$ cat src/rtl/countdown_pkg.sv
// Shared constants and helpers for the two-digit BCD countdown timer.
package countdown_pkg;

  typedef enum logic [1:0] {
    IDLE  = 2'd0,
    RUN   = 2'd1,
    PAUSE = 2'd2,
    ALARM = 2'd3
  } state_t;

  localparam logic [3:0] BCD_MAX   = 4'd9;
  localparam logic [6:0] SEG_BLANK = 7'b0000000;

  // Digit enables are active-low: the zero bit marks the lit digit.
  localparam logic [1:0] COM_ONES = 2'b10;
  localparam logic [1:0] COM_TENS = 2'b01;

  // Segment patterns, bit order gfedcba, active-high.
  localparam logic [6:0] SEG_0 = 7'b0111111;
  localparam logic [6:0] SEG_1 = 7'b0000110;
  localparam logic [6:0] SEG_2 = 7'b1011011;
  localparam logic [6:0] SEG_3 = 7'b1001111;
  localparam logic [6:0] SEG_4 = 7'b1100110;
  localparam logic [6:0] SEG_5 = 7'b1101101;
  localparam logic [6:0] SEG_6 = 7'b1111101;
  localparam logic [6:0] SEG_7 = 7'b0000111;
  localparam logic [6:0] SEG_8 = 7'b1111111;
  localparam logic [6:0] SEG_9 = 7'b1100111;

  // Clamp a switch-supplied digit into the legal BCD range.
  function automatic logic [3:0] bcd_sat(input logic [3:0] d);
    logic [3:0] r;
    if (d > BCD_MAX) begin
      r = BCD_MAX;
    end else begin
      r = d;
    end
    return r;
  endfunction

endpackage

$ cat src/rtl/seg7_decode.sv
// BCD digit to gfedcba segment decoder; non-decimal codes show blank.
module seg7_decode
  import countdown_pkg::*;
(
  input  logic [3:0] digit,
  output logic [6:0] seg
);

  // Look up the segment pattern for the presented digit.
  always_comb begin
    seg = SEG_BLANK;
    case (digit)
      4'd0:    seg = SEG_0;
      4'd1:    seg = SEG_1;
      4'd2:    seg = SEG_2;
      4'd3:    seg = SEG_3;
      4'd4:    seg = SEG_4;
      4'd5:    seg = SEG_5;
      4'd6:    seg = SEG_6;
      4'd7:    seg = SEG_7;
      4'd8:    seg = SEG_8;
      4'd9:    seg = SEG_9;
      default: seg = SEG_BLANK;
    endcase
  end

endmodule

$ cat src/rtl/countdown_twodigit.sv
// Two-digit BCD countdown alarm timer with multiplexed 7-segment output.
// All display outputs are computed from next-state values so that o, com
// and the count they depict always change on the same clock edge.
module countdown_twodigit
  import countdown_pkg::*;
#(
  parameter int TICK_DIV = 10000000,
  parameter int MUX_DIV  = 50000
) (
  input  logic       clk,
  input  logic       rst_n,
  input  logic       load,
  input  logic [3:0] set_ten,
  input  logic [3:0] set_one,
  input  logic       start,
  input  logic       stop,
  input  logic       clear,
  output logic       sp,
  output logic [6:0] o,
  output logic [1:0] com
);

  localparam int TICK_W = (TICK_DIV > 1) ? $clog2(TICK_DIV) : 1;
  localparam int MUX_W  = (MUX_DIV > 1) ? $clog2(MUX_DIV) : 1;
  localparam logic [TICK_W-1:0] TICK_LAST = TICK_W'(TICK_DIV - 1);
  localparam logic [MUX_W-1:0]  MUX_LAST  = MUX_W'(MUX_DIV - 1);

  state_t            state_r, state_s;
  logic [3:0]        ten_r, ten_s;
  logic [3:0]        one_r, one_s;
  logic [TICK_W-1:0] tick_cnt_r, tick_cnt_s;
  logic [MUX_W-1:0]  mux_cnt_r, mux_cnt_s;
  logic              blink_r, blink_s;
  logic              sp_r, sp_s;
  logic [1:0]        com_r, com_s;
  logic [6:0]        o_r, o_s;
  logic              tick_s;
  logic              mux_wrap_s;
  logic [3:0]        digit_s;
  logic [6:0]        seg_s;

  // The divider only advances while counting down or blinking the alarm.
  assign tick_s = ((state_r == RUN) || (state_r == ALARM)) && (tick_cnt_r == TICK_LAST);

  // The alarm output rises one cycle after ALARM is entered and drops on exit.
  assign sp_s = (state_r == ALARM) && (state_s == ALARM);

  // Next state, count, tick divider and blink phase with load > clear > stop > start > tick.
  always_comb begin
    state_s = state_r;
    ten_s   = ten_r;
    one_s   = one_r;
    blink_s = blink_r;
    case (state_r)
      RUN, ALARM: tick_cnt_s = tick_s ? TICK_W'(0) : (tick_cnt_r + TICK_W'(1));
      PAUSE:      tick_cnt_s = tick_cnt_r;
      default:    tick_cnt_s = TICK_W'(0);
    endcase

    if (load) begin
      ten_s      = bcd_sat(set_ten);
      one_s      = bcd_sat(set_one);
      state_s    = IDLE;
      tick_cnt_s = TICK_W'(0);
      blink_s    = 1'b0;
    end else if (clear) begin
      ten_s      = 4'd0;
      one_s      = 4'd0;
      state_s    = IDLE;
      tick_cnt_s = TICK_W'(0);
      blink_s    = 1'b0;
    end else begin
      case (state_r)
        IDLE: begin
          if (start && ((ten_r != 4'd0) || (one_r != 4'd0))) begin
            state_s    = RUN;
            tick_cnt_s = TICK_W'(0);
          end else begin
            state_s = IDLE;
          end
        end
        RUN: begin
          if (stop) begin
            // Freeze the divider where it stands; resuming restarts it anyway.
            state_s    = PAUSE;
            tick_cnt_s = tick_cnt_r;
          end else if (tick_s) begin
            if (one_r != 4'd0) begin
              one_s = one_r - 4'd1;
            end else if (ten_r != 4'd0) begin
              one_s = BCD_MAX;
              ten_s = ten_r - 4'd1;
            end else begin
              one_s = one_r;
              ten_s = ten_r;
            end
            if ((ten_s == 4'd0) && (one_s == 4'd0)) begin
              state_s = ALARM;
              blink_s = 1'b0;
            end else begin
              state_s = RUN;
            end
          end else begin
            state_s = RUN;
          end
        end
        PAUSE: begin
          if (start) begin
            state_s    = RUN;
            tick_cnt_s = TICK_W'(0);
          end else begin
            state_s = PAUSE;
          end
        end
        ALARM: begin
          if (tick_s) begin
            blink_s = ~blink_r;
          end else begin
            blink_s = blink_r;
          end
        end
        default: begin
          state_s = IDLE;
        end
      endcase
    end
  end

  // Free-running digit multiplexer; com alternates between the two digits.
  always_comb begin
    mux_wrap_s = (mux_cnt_r == MUX_LAST);
    if (mux_wrap_s) begin
      mux_cnt_s = MUX_W'(0);
      com_s     = (com_r == COM_ONES) ? COM_TENS : COM_ONES;
    end else begin
      mux_cnt_s = mux_cnt_r + MUX_W'(1);
      com_s     = com_r;
    end
  end

  assign digit_s = (com_s == COM_ONES) ? one_s : ten_s;

  seg7_decode u_seg7_decode (
    .digit (digit_s),
    .seg   (seg_s)
  );

  // Segment pattern for the digit about to be lit, with blanking and alarm blink.
  always_comb begin
    if (state_s == ALARM) begin
      o_s = blink_s ? SEG_BLANK : SEG_0;
    end else if ((com_s == COM_TENS) && (ten_s == 4'd0)) begin
      o_s = SEG_BLANK;
    end else begin
      o_s = seg_s;
    end
  end

  // Timer state, BCD count, tick divider and alarm output registers.
  always_ff @(posedge clk or negedge rst_n) begin
    if (!rst_n) begin
      state_r    <= IDLE;
      ten_r      <= 4'd0;
      one_r      <= 4'd0;
      tick_cnt_r <= TICK_W'(0);
      blink_r    <= 1'b0;
      sp_r       <= 1'b0;
    end else begin
      state_r    <= state_s;
      ten_r      <= ten_s;
      one_r      <= one_s;
      tick_cnt_r <= tick_cnt_s;
      blink_r    <= blink_s;
      sp_r       <= sp_s;
    end
  end

  // Display multiplexer registers.
  always_ff @(posedge clk or negedge rst_n) begin
    if (!rst_n) begin
      mux_cnt_r <= MUX_W'(0);
      com_r     <= COM_ONES;
      o_r       <= SEG_0;
    end else begin
      mux_cnt_r <= mux_cnt_s;
      com_r     <= com_s;
      o_r       <= o_s;
    end
  end

  assign sp  = sp_r;
  assign com = com_r;
  assign o   = o_r;

endmodule
$ cat config.mk
export PLATFORM = ihp-sg13g2
export DESIGN_NAME = countdown_twodigit
export DESIGN_NICKNAME = d
export VERILOG_FILES = /design/src/rtl/countdown_pkg.sv /design/src/rtl/seg7_decode.sv /design/src/rtl/countdown_twodigit.sv
export SDC_FILE = /design/constraint.sdc
export NUM_CORES = 1
export LEC_CHECK = 0
export BUFFER_PORTS_ARGS = -buffer_cell sg13g2_buf_2
export CORE_ASPECT_RATIO = 0.7
export CORE_MARGIN = 25
export CORE_UTILIZATION = 55
export DETAILED_ROUTE_END_ITERATION = 8
export GPL_ROUTABILITY_DRIVEN = 0
export HOLD_SLACK_MARGIN = 0.05
export PLACE_DENSITY_LB_ADDON = 0.2
export SLEW_MARGIN = 20
export SYNTH_ARGS = -nofsm -noshare
export SYNTH_HDL_FRONTEND = slang
export SYNTH_SLANG_ARGS = --single-unit
$ cat constraint.sdc
create_clock -name clk -period 1.8 [get_ports clk]
set_input_delay 0.09 -clock clk [delete_from_list [all_inputs] [get_ports clk]]
set_output_delay 0.09 -clock clk [all_outputs]
set_load 0.02 [all_outputs]
==> results.toml, run 1 <==
[clock_network]
clk_pin_slew_ns = 0.03
cts_buffers = 17
cts.sinks = 61
tritoncts = "built"
cts_max_level = 4
cts_root_buf = "buf_4"
clk_latency_ns = 0.33
clk_path_buf_depth = 2

[timing]
fin_ws_ns = -0.0800
maxSlewViolCount = 0
drv_fanout = 1
rsz0062_at_grt = "true"
worst_pin_slew_ns = 0.386
fmax_mhz = 532
setup_viol = 7
min_period_over_period = 1.04
hold_viol = 0
finClkSkew_ns = 0.00511
hold_slack_ns = 0.134
slew_headroom = 0.846
fin_crit_ns = 1.88

[power]
power_frac_clock = 0.339
p_per_area_mw_per_mm2 = 405
p_switching_uw = 545
p_seq_frac = 0.593
sw_frac_of_total = 0.172
leakage_uw = 0.260
power.internal_uw = 2620
ir_drop_mv = 6.37
p_comb_frac = 0.068

[run_status]
outcome = "finished with violations"
failed_checks = "max-fanout violations, negative setup slack"

[logic_synthesis]
syn_avg_cell_area_um2 = 15.2
synth_flop_cell = "dfrbpq_1"
syn_area_mm2 = 0.00659
yosys_warnings = 1
synth-seq-cells = 61
ys_types = 34
synth-seq-area-share = 0.453
synth_cells = 435
synth_nets = 449

[detailed_routing]
dr_wl_metal4_um = 629
routedWlPerCell_um = 24.7
drt-initial-drc-count = 308
dr.pass1.iters = 4
drt-metal2-wl_um = 6430
routed_wirelength_um = 13400
via_per_inst = 6.50
drc_errors = 0
postRouteAntennaNets = 0
metal3_length_um = 6330
vias = 3529

[floorplanning]
die_w_um = 181
rows = 23
ioPinCount = 24
die_area_mm2 = 0.0256
fp.coreArea_mm2 = 0.0113
initial_core_util = 0.583
die_height_um = 142
well_tap_count = 0

[setup_path]
worstPathArrival_ns = 2.08
start_kind = "flip-flop"
critPathKind = "flip-flop to flip-flop"
end_kind = "flip-flop"
r2r_start = "tick_cnt_r[1]$_DFFE_PN0P_"
worstPathRequired_ns = 2.00
cp-startpoint = "tick_cnt_r[1]$_DFFE_PN0P_"
critPathMaxFanout = 6

[job]
drv_cap = 0

[finish]
diodes = 0
instances_no_fill = 543
layout.nets = 556
fillers = 566
drive_gt1_frac = 0.140
area_growth_pct = 18.4

[global_routing]
antenna_found_initial = 0
gr-usage-all-layers = 0.0719
grt_max_degree = 17
first_global_vias = 3555
grt-ovfl-total = 0
grt_pass1_wl_um = 21400

[min_path]
min_from = "stop"
hp-class = "primary input to flip-flop"

[placement]
place_ws_ns = -0.111
place_hpwl_um = 10100
io_buffers = 23
dp.cells = 507
-- metal layers --
layer	track usage	part of all wire	vias up
Metal1	-	-	1771
Metal2	0.168	0.48	1620
Metal3	0.124	0.47	132
Metal4	0.000710	0.047	6
Metal5	0	0.0026	-
-- state kept, by name, summed over array words and instances, names as in the netlist --
register	count
sp	1
o	7
one_r	4
tick_cnt_r	24
mux_cnt_r	16
state_r	2
ten_r	4
blink_r	1
com	2
-- metrics by stage --
| stage | TNS [ns] | cell area, µm² | total power (µW) | utilization |
|---|---|---|---|---|
| floorplan | -0.0163 | 6590 | 2000 | - |
| global placement | -0.302 | 7130 | 2080 | 0.630 |
| detailed placement | -0.533 | 7130 | 2090 | 0.630 |
| CTS | -0.00800 | 7710 | 3180 | 0.682 |
| global route | -1.10 | 7810 | 3270 | 0.690 |
| finish | -0.407 | 7810 | 3160 | 0.690 |
-- cells by family after synthesis --
logic type      count (synthesis)  synth area share
compound gates                 90             0.134
xor+xnor                       23            0.0506
buf+inv                        51            0.0553
flops                          61             0.453
mux                             4            0.0110
simple gates                  206             0.296
-- timing repair --
action / CTS / global route
setup endpoints to repair: 7 / 17
pin swaps: 8 / 9
cloned: 0 / 0
setup buffers: 5 / 4
hold buffers: 7 / 0
endpoints found under the hold margin: 5 / 0
gates resized for setup: 6 / 11
-- cell usage in the layout, fill, tap and decap left out, drive strengths merged, types with 5 or more instances in the layout --
cell and count:
xnor2 11, o21ai 49, a21o 6, and3 7, nand3 16, nor2b 11, nand4 10, a22oi 6
a21oi 25, nand2b 5, buf 122, and2 16, and4 12, nor4 10, nor3 23, dlygate4sd3 7
nor2 34, inv 30, dfrbpq 61, nand2 48, xor2 12
-- worst max-delay path: stages, from the launching register on --
cell and delay [ns]:
dfrbpq_1 0.18, and4_1 0.17, nand4_1 0.11, buf_4 0.12
or4_1 0.25, nor4_1 0.18, a221oi_1 0.07, buf_2 0.11
a22oi_1 0.14, or2_2 0.15, nand4_1 0.17, a21oi_2 0.09
-- final cells by class --
| cell class | instances | area [µm²] | area share |
|---|---|---|---|
| clock buffers | 17 | 392 | 0.0502 |
| clock inverters | 3 | 16.3 | 0.00209 |
| inverters | 27 | 149 | 0.0191 |
| multi-input cells | 323 | 3320 | 0.425 |
| flip-flops and latches | 61 | 2990 | 0.383 |
| repair buffers | 112 | 942 | 0.121 |
-- synth_stat cells (5+ instances only) --
| master | n | area share |
|---|---|---|
| a21oi_1 | 23 | 0.032 |
| and2_1 | 16 | 0.022 |
| and3_1 | 7 | 0.013 |
| nor2_1 | 33 | 0.036 |
| nand2_1 | 47 | 0.052 |
| xnor2_1 | 11 | 0.024 |
| and4_1 | 12 | 0.026 |
| nor2b_1 | 9 | 0.012 |
| xor2_1 | 12 | 0.026 |
| a22oi_1 | 6 | 0.0099 |
| inv_1 | 27 | 0.022 |
| o21ai_1 | 49 | 0.067 |
| buf_1 | 16 | 0.018 |
| nor4_1 | 6 | 0.0099 |
| nand2b_1 | 5 | 0.0069 |
| dfrbpq_1 | 61 | 0.45 |
| nand3_1 | 16 | 0.022 |
| a21o_1 | 6 | 0.012 |
| buf_2 | 6 | 0.0083 |
| nor3_1 | 23 | 0.032 |
| nand4_1 | 10 | 0.017 |
-- power groups by stage --
stage | registers, µW | logic [µW] | clock network (µW)
after floorplan | 1890 | 111 | 0
after global routing | 1880 | 236 | 1160
after CTS | 1870 | 210 | 1090
after global placement | 1890 | 192 | 0
final | 1880 | 216 | 1070
after detailed placement | 1890 | 195 | 0
-- path summary, 6_finish.rpt --
kind | end | slack, ns | depth (start not counted)
setup / recovery | o[1]$_DFF_PN1_ | -0.08 | 11
hold / removal | tick_cnt_r[4]$_DFFE_PN0P_ | 0.13 | 4
setup reg to reg | o[1]$_DFF_PN1_ | -0.08 | 11
hold reg to reg | mux_cnt_r[3]$_DFF_PN0_ | 0.30 | 1
max in group asynchronous | mux_cnt_r[13]$_DFF_PN0_ | 0.90 | 4
min in group asynchronous | ten_r[0]$_DFF_PN0_ | 0.34 | 2
Power figures use the tool's default switching activity.
==> inputs of run 2 (changes only) <==
--- a/config.mk
+++ b/config.mk
@@ -5,7 +5,7 @@
 export SDC_FILE = /design/constraint.sdc
 export NUM_CORES = 1
 export LEC_CHECK = 0
-export BUFFER_PORTS_ARGS = -buffer_cell sg13g2_buf_2
+export BUFFER_PORTS_ARGS = -buffer_cell sg13g2_buf_1
 export CORE_ASPECT_RATIO = 0.7
 export CORE_MARGIN = 25
 export CORE_UTILIZATION = 55
@@ -13,6 +13,7 @@
 export GPL_ROUTABILITY_DRIVEN = 0
 export HOLD_SLACK_MARGIN = 0.05
 export PLACE_DENSITY_LB_ADDON = 0.2
+export RECOVER_POWER = 100
 export SLEW_MARGIN = 20
 export SYNTH_ARGS = -nofsm -noshare
 export SYNTH_HDL_FRONTEND = slang
==> results.toml, run 2 (synthesized netlist as in run 1, its figures left out) <==
[run_status]
outcome = "finished with violations"
failed_checks = "max-fanout violations, negative setup slack"

[timing]
fmax_mhz = 532
min_period_over_period = 1.04
finClkSkew_ns = 0.00499
hold_viol = 0
fin_setup_tns_ns = -0.502
slew_headroom = 0.854
maxSlewViolCount = 0
worst_pin_slew_ns = 0.366
hold_slack_ns = 0.0663
fin_crit_ns = 1.88
drv_fanout = 1
rsz0062_at_grt = "true"
setup_viol = 7
fin_ws_ns = -0.0793

[detailed_routing]
drt-metal2-wl_um = 6510
routed_wirelength_um = 13500
postRouteAntennaNets = 0
dr_wl_metal4_um = 654
dr.pass1.iters = 4
drc_errors = 0
via_per_inst = 6.48
drt-initial-drc-count = 346
routedWlPerCell_um = 24.5
vias = 3569
metal3_length_um = 6310

[setup_path]
r2r-end = "o[5]$_DFF_PN1_"
worstPathCellList = "and4_1 -> nand4_1 -> buf_4 -> buf_2 -> nor4_2 -> buf_1 -> and4_1 -> o21ai_1 -> a21o_1 -> o21ai_1 -> nor2b_1 -> a21oi_2"
regToRegSetupSlack_ns = -0.08
crit_path_max_incr_delay_ns = 0.18
end_kind = "flip-flop"
worstPathArrival_ns = 2.08
reg2reg_depth = 12
critPathKind = "flip-flop to flip-flop"
worstPathRequired_ns = 2.00
r2r_start = "tick_cnt_r[1]$_DFFE_PN0P_"
critPathMaxFanout = 6
cp_slowest_cell = "dfrbpq_1"
start_kind = "flip-flop"

[global_routing]
grt-ovfl-total = 0
grt_pass1_wl_um = 21600
antenna_found_initial = 0
gr-usage-all-layers = 0.0728
grt_max_degree = 17
first_global_vias = 3514

[clock_network]
clk_path_buf_depth = 2
cts.sinks = 61
cts_buffers = 17
tritoncts = "built"
cts_root_buf = "buf_4"
cts_max_level = 4
clk_pin_slew_ns = 0.03
clk_latency_ns = 0.33

[floorplanning]
die_height_um = 142
die_area_mm2 = 0.0256
die_w_um = 181
rows = 23
initial_core_util = 0.583
fp.coreArea_mm2 = 0.0113
ioPinCount = 24
well_tap_count = 0

[finish]
layout_common_cells = "buf_1, dfrbpq_1, o21ai_1, nand2_1"
area_growth_pct = 19.2
largest_reg_flops = 24
drive_gt1_frac = 0.116
instances_no_fill = 551
final_common_cell = "buf_1"
diodes = 0
seqCellArea_mm2 = 0.00299
multi_input_area_mm2 = 0.00334
fin_area_mm2 = 0.00786
largest-register = "tick_cnt_r"
fillers = 559
final_util = 0.695
layout.nets = 564

[placement]
io_buffers = 23
dp.cells = 505
place_hpwl_um = 9870
placed_area_mm2 = 0.00708

[power]
ir_drop_mv = 3.72
p_per_area_mw_per_mm2 = 402
leakage_uw = 0.256

[min_path]
hp-class = "primary input to async pin"

[job]
drv_cap = 0
==> run 2: where the power goes <==
group / switching, µW / internal [µW] / total (µW)
combinational: 131 / 82.2 / 214
sequential: 14.8 / 1860 / 1870
clock: 398 / 674 / 1070
==> run 2: metrics by stage <==
step / total power (µW) / setup WS [ns]
6_report: 3160 / -0.0793
5_1_grt: 3260 / -0.211
4_1_cts: 3160 / -0.0192
3_5_place_dp: 2080 / -0.148
3_3_place_gp: 2080 / -0.164
2_1_floorplan: 2000 / -0.0163
==> run 2: layer usage <==
| metal | part of all wire | vias up | GRT usage |
|---|---|---|---|
| Metal2 | 0.48 | 1652 | 0.176 |
| Metal4 | 0.049 | 3 | 0.000532 |
| Metal3 | 0.47 | 129 | 0.122 |
| Metal1 | - | 1785 | - |
| Metal5 | 0.00037 | - | 0 |
==> run 2: area by class of cell <==
class	instances	share of cell area
timing repair buffer	120	0.123
clock buffer	17	0.0499
clock inverter	3	0.00208
multi-input combinational	323	0.425
sequential	61	0.381
inverter	27	0.0189
==> run 2: timing repair <==
action	4_1_cts	5_1_grt
pin swaps	11	19
endpoints found under the hold margin	4	0
setup endpoints to repair	7	17
gates resized for setup	8	20
cloned	0	0
setup buffers	9	13
hold buffers	6	0
==> run 2: worst max-delay path: cells and delay by family (launching register included) <==
family | cells | cell delay (ns)
AOI/OAI and AO/OA | 4 | 0.48
buffers and inverters | 3 | 0.36
and+or+nand+nor | 5 | 0.72
DFF | 1 | 0.18
==> run 2: worst max path at each step <==
stage | startpoint | end | slack (ns) | depth (start not counted)
floorplan | tick_cnt_r[12]$_DFFE_PN0P_ | o[6]$_DFF_PN0_ | -0.02 | 12
global placement | tick_cnt_r[23]$_DFFE_PN0P_ | o[3]$_DFF_PN1_ | -0.16 | 11
detailed placement | tick_cnt_r[11]$_DFFE_PN0P_ | o[3]$_DFF_PN1_ | -0.15 | 10
CTS | tick_cnt_r[1]$_DFFE_PN0P_ | o[6]$_DFF_PN0_ | -0.02 | 12
global route | tick_cnt_r[12]$_DFFE_PN0P_ | o[3]$_DFF_PN1_ | -0.21 | 12
finish | tick_cnt_r[1]$_DFFE_PN0P_ | o[5]$_DFF_PN1_ | -0.08 | 12
==> inputs of run 3 (changes only) <==
--- a/config.mk
+++ b/config.mk
@@ -8,7 +8,7 @@
 export BUFFER_PORTS_ARGS = -buffer_cell sg13g2_buf_1
 export CORE_ASPECT_RATIO = 0.7
 export CORE_MARGIN = 25
-export CORE_UTILIZATION = 55
+export CORE_UTILIZATION = 50
 export DETAILED_ROUTE_END_ITERATION = 8
 export GPL_ROUTABILITY_DRIVEN = 0
 export HOLD_SLACK_MARGIN = 0.05
==> results.toml, run 3 (synthesized netlist as in run 1, its figures left out) <==
[detailed_routing]
dr.pass1.iters = 4
drt-initial-drc-count = 214
postRouteAntennaNets = 0
routedWlPerCell_um = 23.3
routed_wirelength_um = 13300
drc_errors = 0
vias = 3502
via_per_inst = 6.10

[timing]
rsz0062_at_grt = "true"
min_period_over_period = 1.05
slew_headroom = 0.844
hold_viol = 0
setup_viol = 8
fmax_mhz = 531
drv_fanout = 1
maxSlewViolCount = 0
fin_crit_ns = 1.88
worst_pin_slew_ns = 0.391
finClkSkew_ns = 0.00553
fin_ws_ns = -0.0839

[power]
p_per_area_mw_per_mm2 = 397
ir_drop_mv = 13.1
leakage_uw = 0.347
total_power_uw = 3170

[run_status]
failed_checks = "max-fanout violations, negative setup slack"
outcome = "finished with violations"

[clock_network]
cts.sinks = 61
clk_pin_slew_ns = 0.03
cts_buffers = 17
cts_root_buf = "buf_4"
tritoncts = "built"
clk_latency_ns = 0.33
cts_max_level = 4
clk_path_buf_depth = 2

[global_routing]
antenna_found_initial = 0
first_global_vias = 3564
grt_max_degree = 17
gr-usage-all-layers = 0.0666
grt-ovfl-total = 0
grt_pass1_wl_um = 21500

[floorplanning]
die_area_mm2 = 0.0273
die_w_um = 187
initial_core_util = 0.512
well_tap_count = 0
ioPinCount = 24
fp.coreArea_mm2 = 0.0129
rows = 25
die_height_um = 146

[finish]
largest_reg_flops = 24
diodes = 0
final_common_cell = "buf_1"
largest-register = "tick_cnt_r"
drive_gt1_frac = 0.0923
fillers = 679
fin_area_mm2 = 0.00798
layout.nets = 587
layout_common_cells = "buf_1, dfrbpq_1, o21ai_1, nand2_1, nor2_1"
area_growth_pct = 21.1

[placement]
placed_area_mm2 = 0.00719
io_buffers = 23
place_hpwl_um = 9990

[setup_path]
r2r_start = "tick_cnt_r[0]$_DFFE_PN0P_"
end_kind = "flip-flop"
reg2reg_depth = 11
cp-startpoint = "tick_cnt_r[0]$_DFFE_PN0P_"
start_kind = "flip-flop"
worstPathRequired_ns = 2.00
critPathKind = "flip-flop to flip-flop"
regToRegSetupSlack_ns = -0.08
critPathMaxFanout = 5
worstPathArrival_ns = 2.08
r2r-end = "o[1]$_DFF_PN1_"

[job]
drv_cap = 0

[min_path]
min_from = "set_one[3]"
min_to = "one_r[1]$_DFF_PN0_"
hp-class = "primary input to flip-flop"
hold_depth = 4
## run 3: repair_timing
item / in CTS / in global routing
pin swaps: 13 / 18
hold buffers: 5 / 0
hold endpoints to repair: 5 / 0
endpoints found under the setup margin: 7 / 17
resized for setup: 8 / 12
setup buffers: 18 / 14
## run 3: final cells by class
cell class / instances / area [µm²] / area share
Clock inverter: 3 / 16.3 / 0.00205
Inverter: 27 / 151 / 0.0189
Sequential cell: 61 / 2990 / 0.375
Timing Repair Buffer: 143 / 1140 / 0.143
Clock buffer: 17 / 392 / 0.0491
Multi-Input combinational cell: 323 / 3300 / 0.413
## run 3: worst max-delay path by stage
stage                     slack, ns        endpoint  cells past startpoint
final                         -0.08  o[1]$_DFF_PN1_                     11
after CTS                     -0.06  o[3]$_DFF_PN1_                     11
after detailed placement      -0.13  o[3]$_DFF_PN1_                     10
after global routing          -0.26  o[1]$_DFF_PN1_                     11
after global placement        -0.10  o[3]$_DFF_PN1_                     12
after floorplan               -0.02  o[6]$_DFF_PN0_                     12
## run 3: worst max-delay path, stage by stage (launching register included)
cell and delay [ns]:
dfrbpq_1 0.18, and4_1 0.17, nand4_1 0.11, buf_4 0.11
or4_1 0.25, buf_1 0.10, nor4_2 0.13, a221oi_1 0.09
a22oi_1 0.21, or2_1 0.17, nand4_1 0.15, a21oi_1 0.09
## run 3: stage by stage
step                std cells   util  hold WS [ns]  setup TNS [ns]  worst slack (ns)
finish                    574  0.620        0.0921          -0.460           -0.0839
floorplan                 435      -         0.187         -0.0163           -0.0163
CTS                       562  0.609        0.0712          -0.169           -0.0551
global route              574  0.620        0.0972           -1.76            -0.256
global placement          519  0.558         0.268          -0.438            -0.105
detailed placement        519  0.558         0.277          -0.643            -0.129
## run 3: layer usage
metal | up-vias | GRT usage | wire length [µm]
Metal1 | 1833 | - | -
Metal2 | 1586 | 0.156 | 6550
Metal3 | 79 | 0.115 | 6330
Metal4 | 4 | 0 | 434
Metal5 | - | 0 | 36
## run 3: power by group
| group | switching [µW] | total, µW | internal (µW) |
|---|---|---|---|
| Clock | 401 | 1070 | 673 |
| Combinational | 131 | 220 | 89.0 |
| Sequential | 15.4 | 1880 | 1860 |
| Total | 547 | 3170 | 2620 |
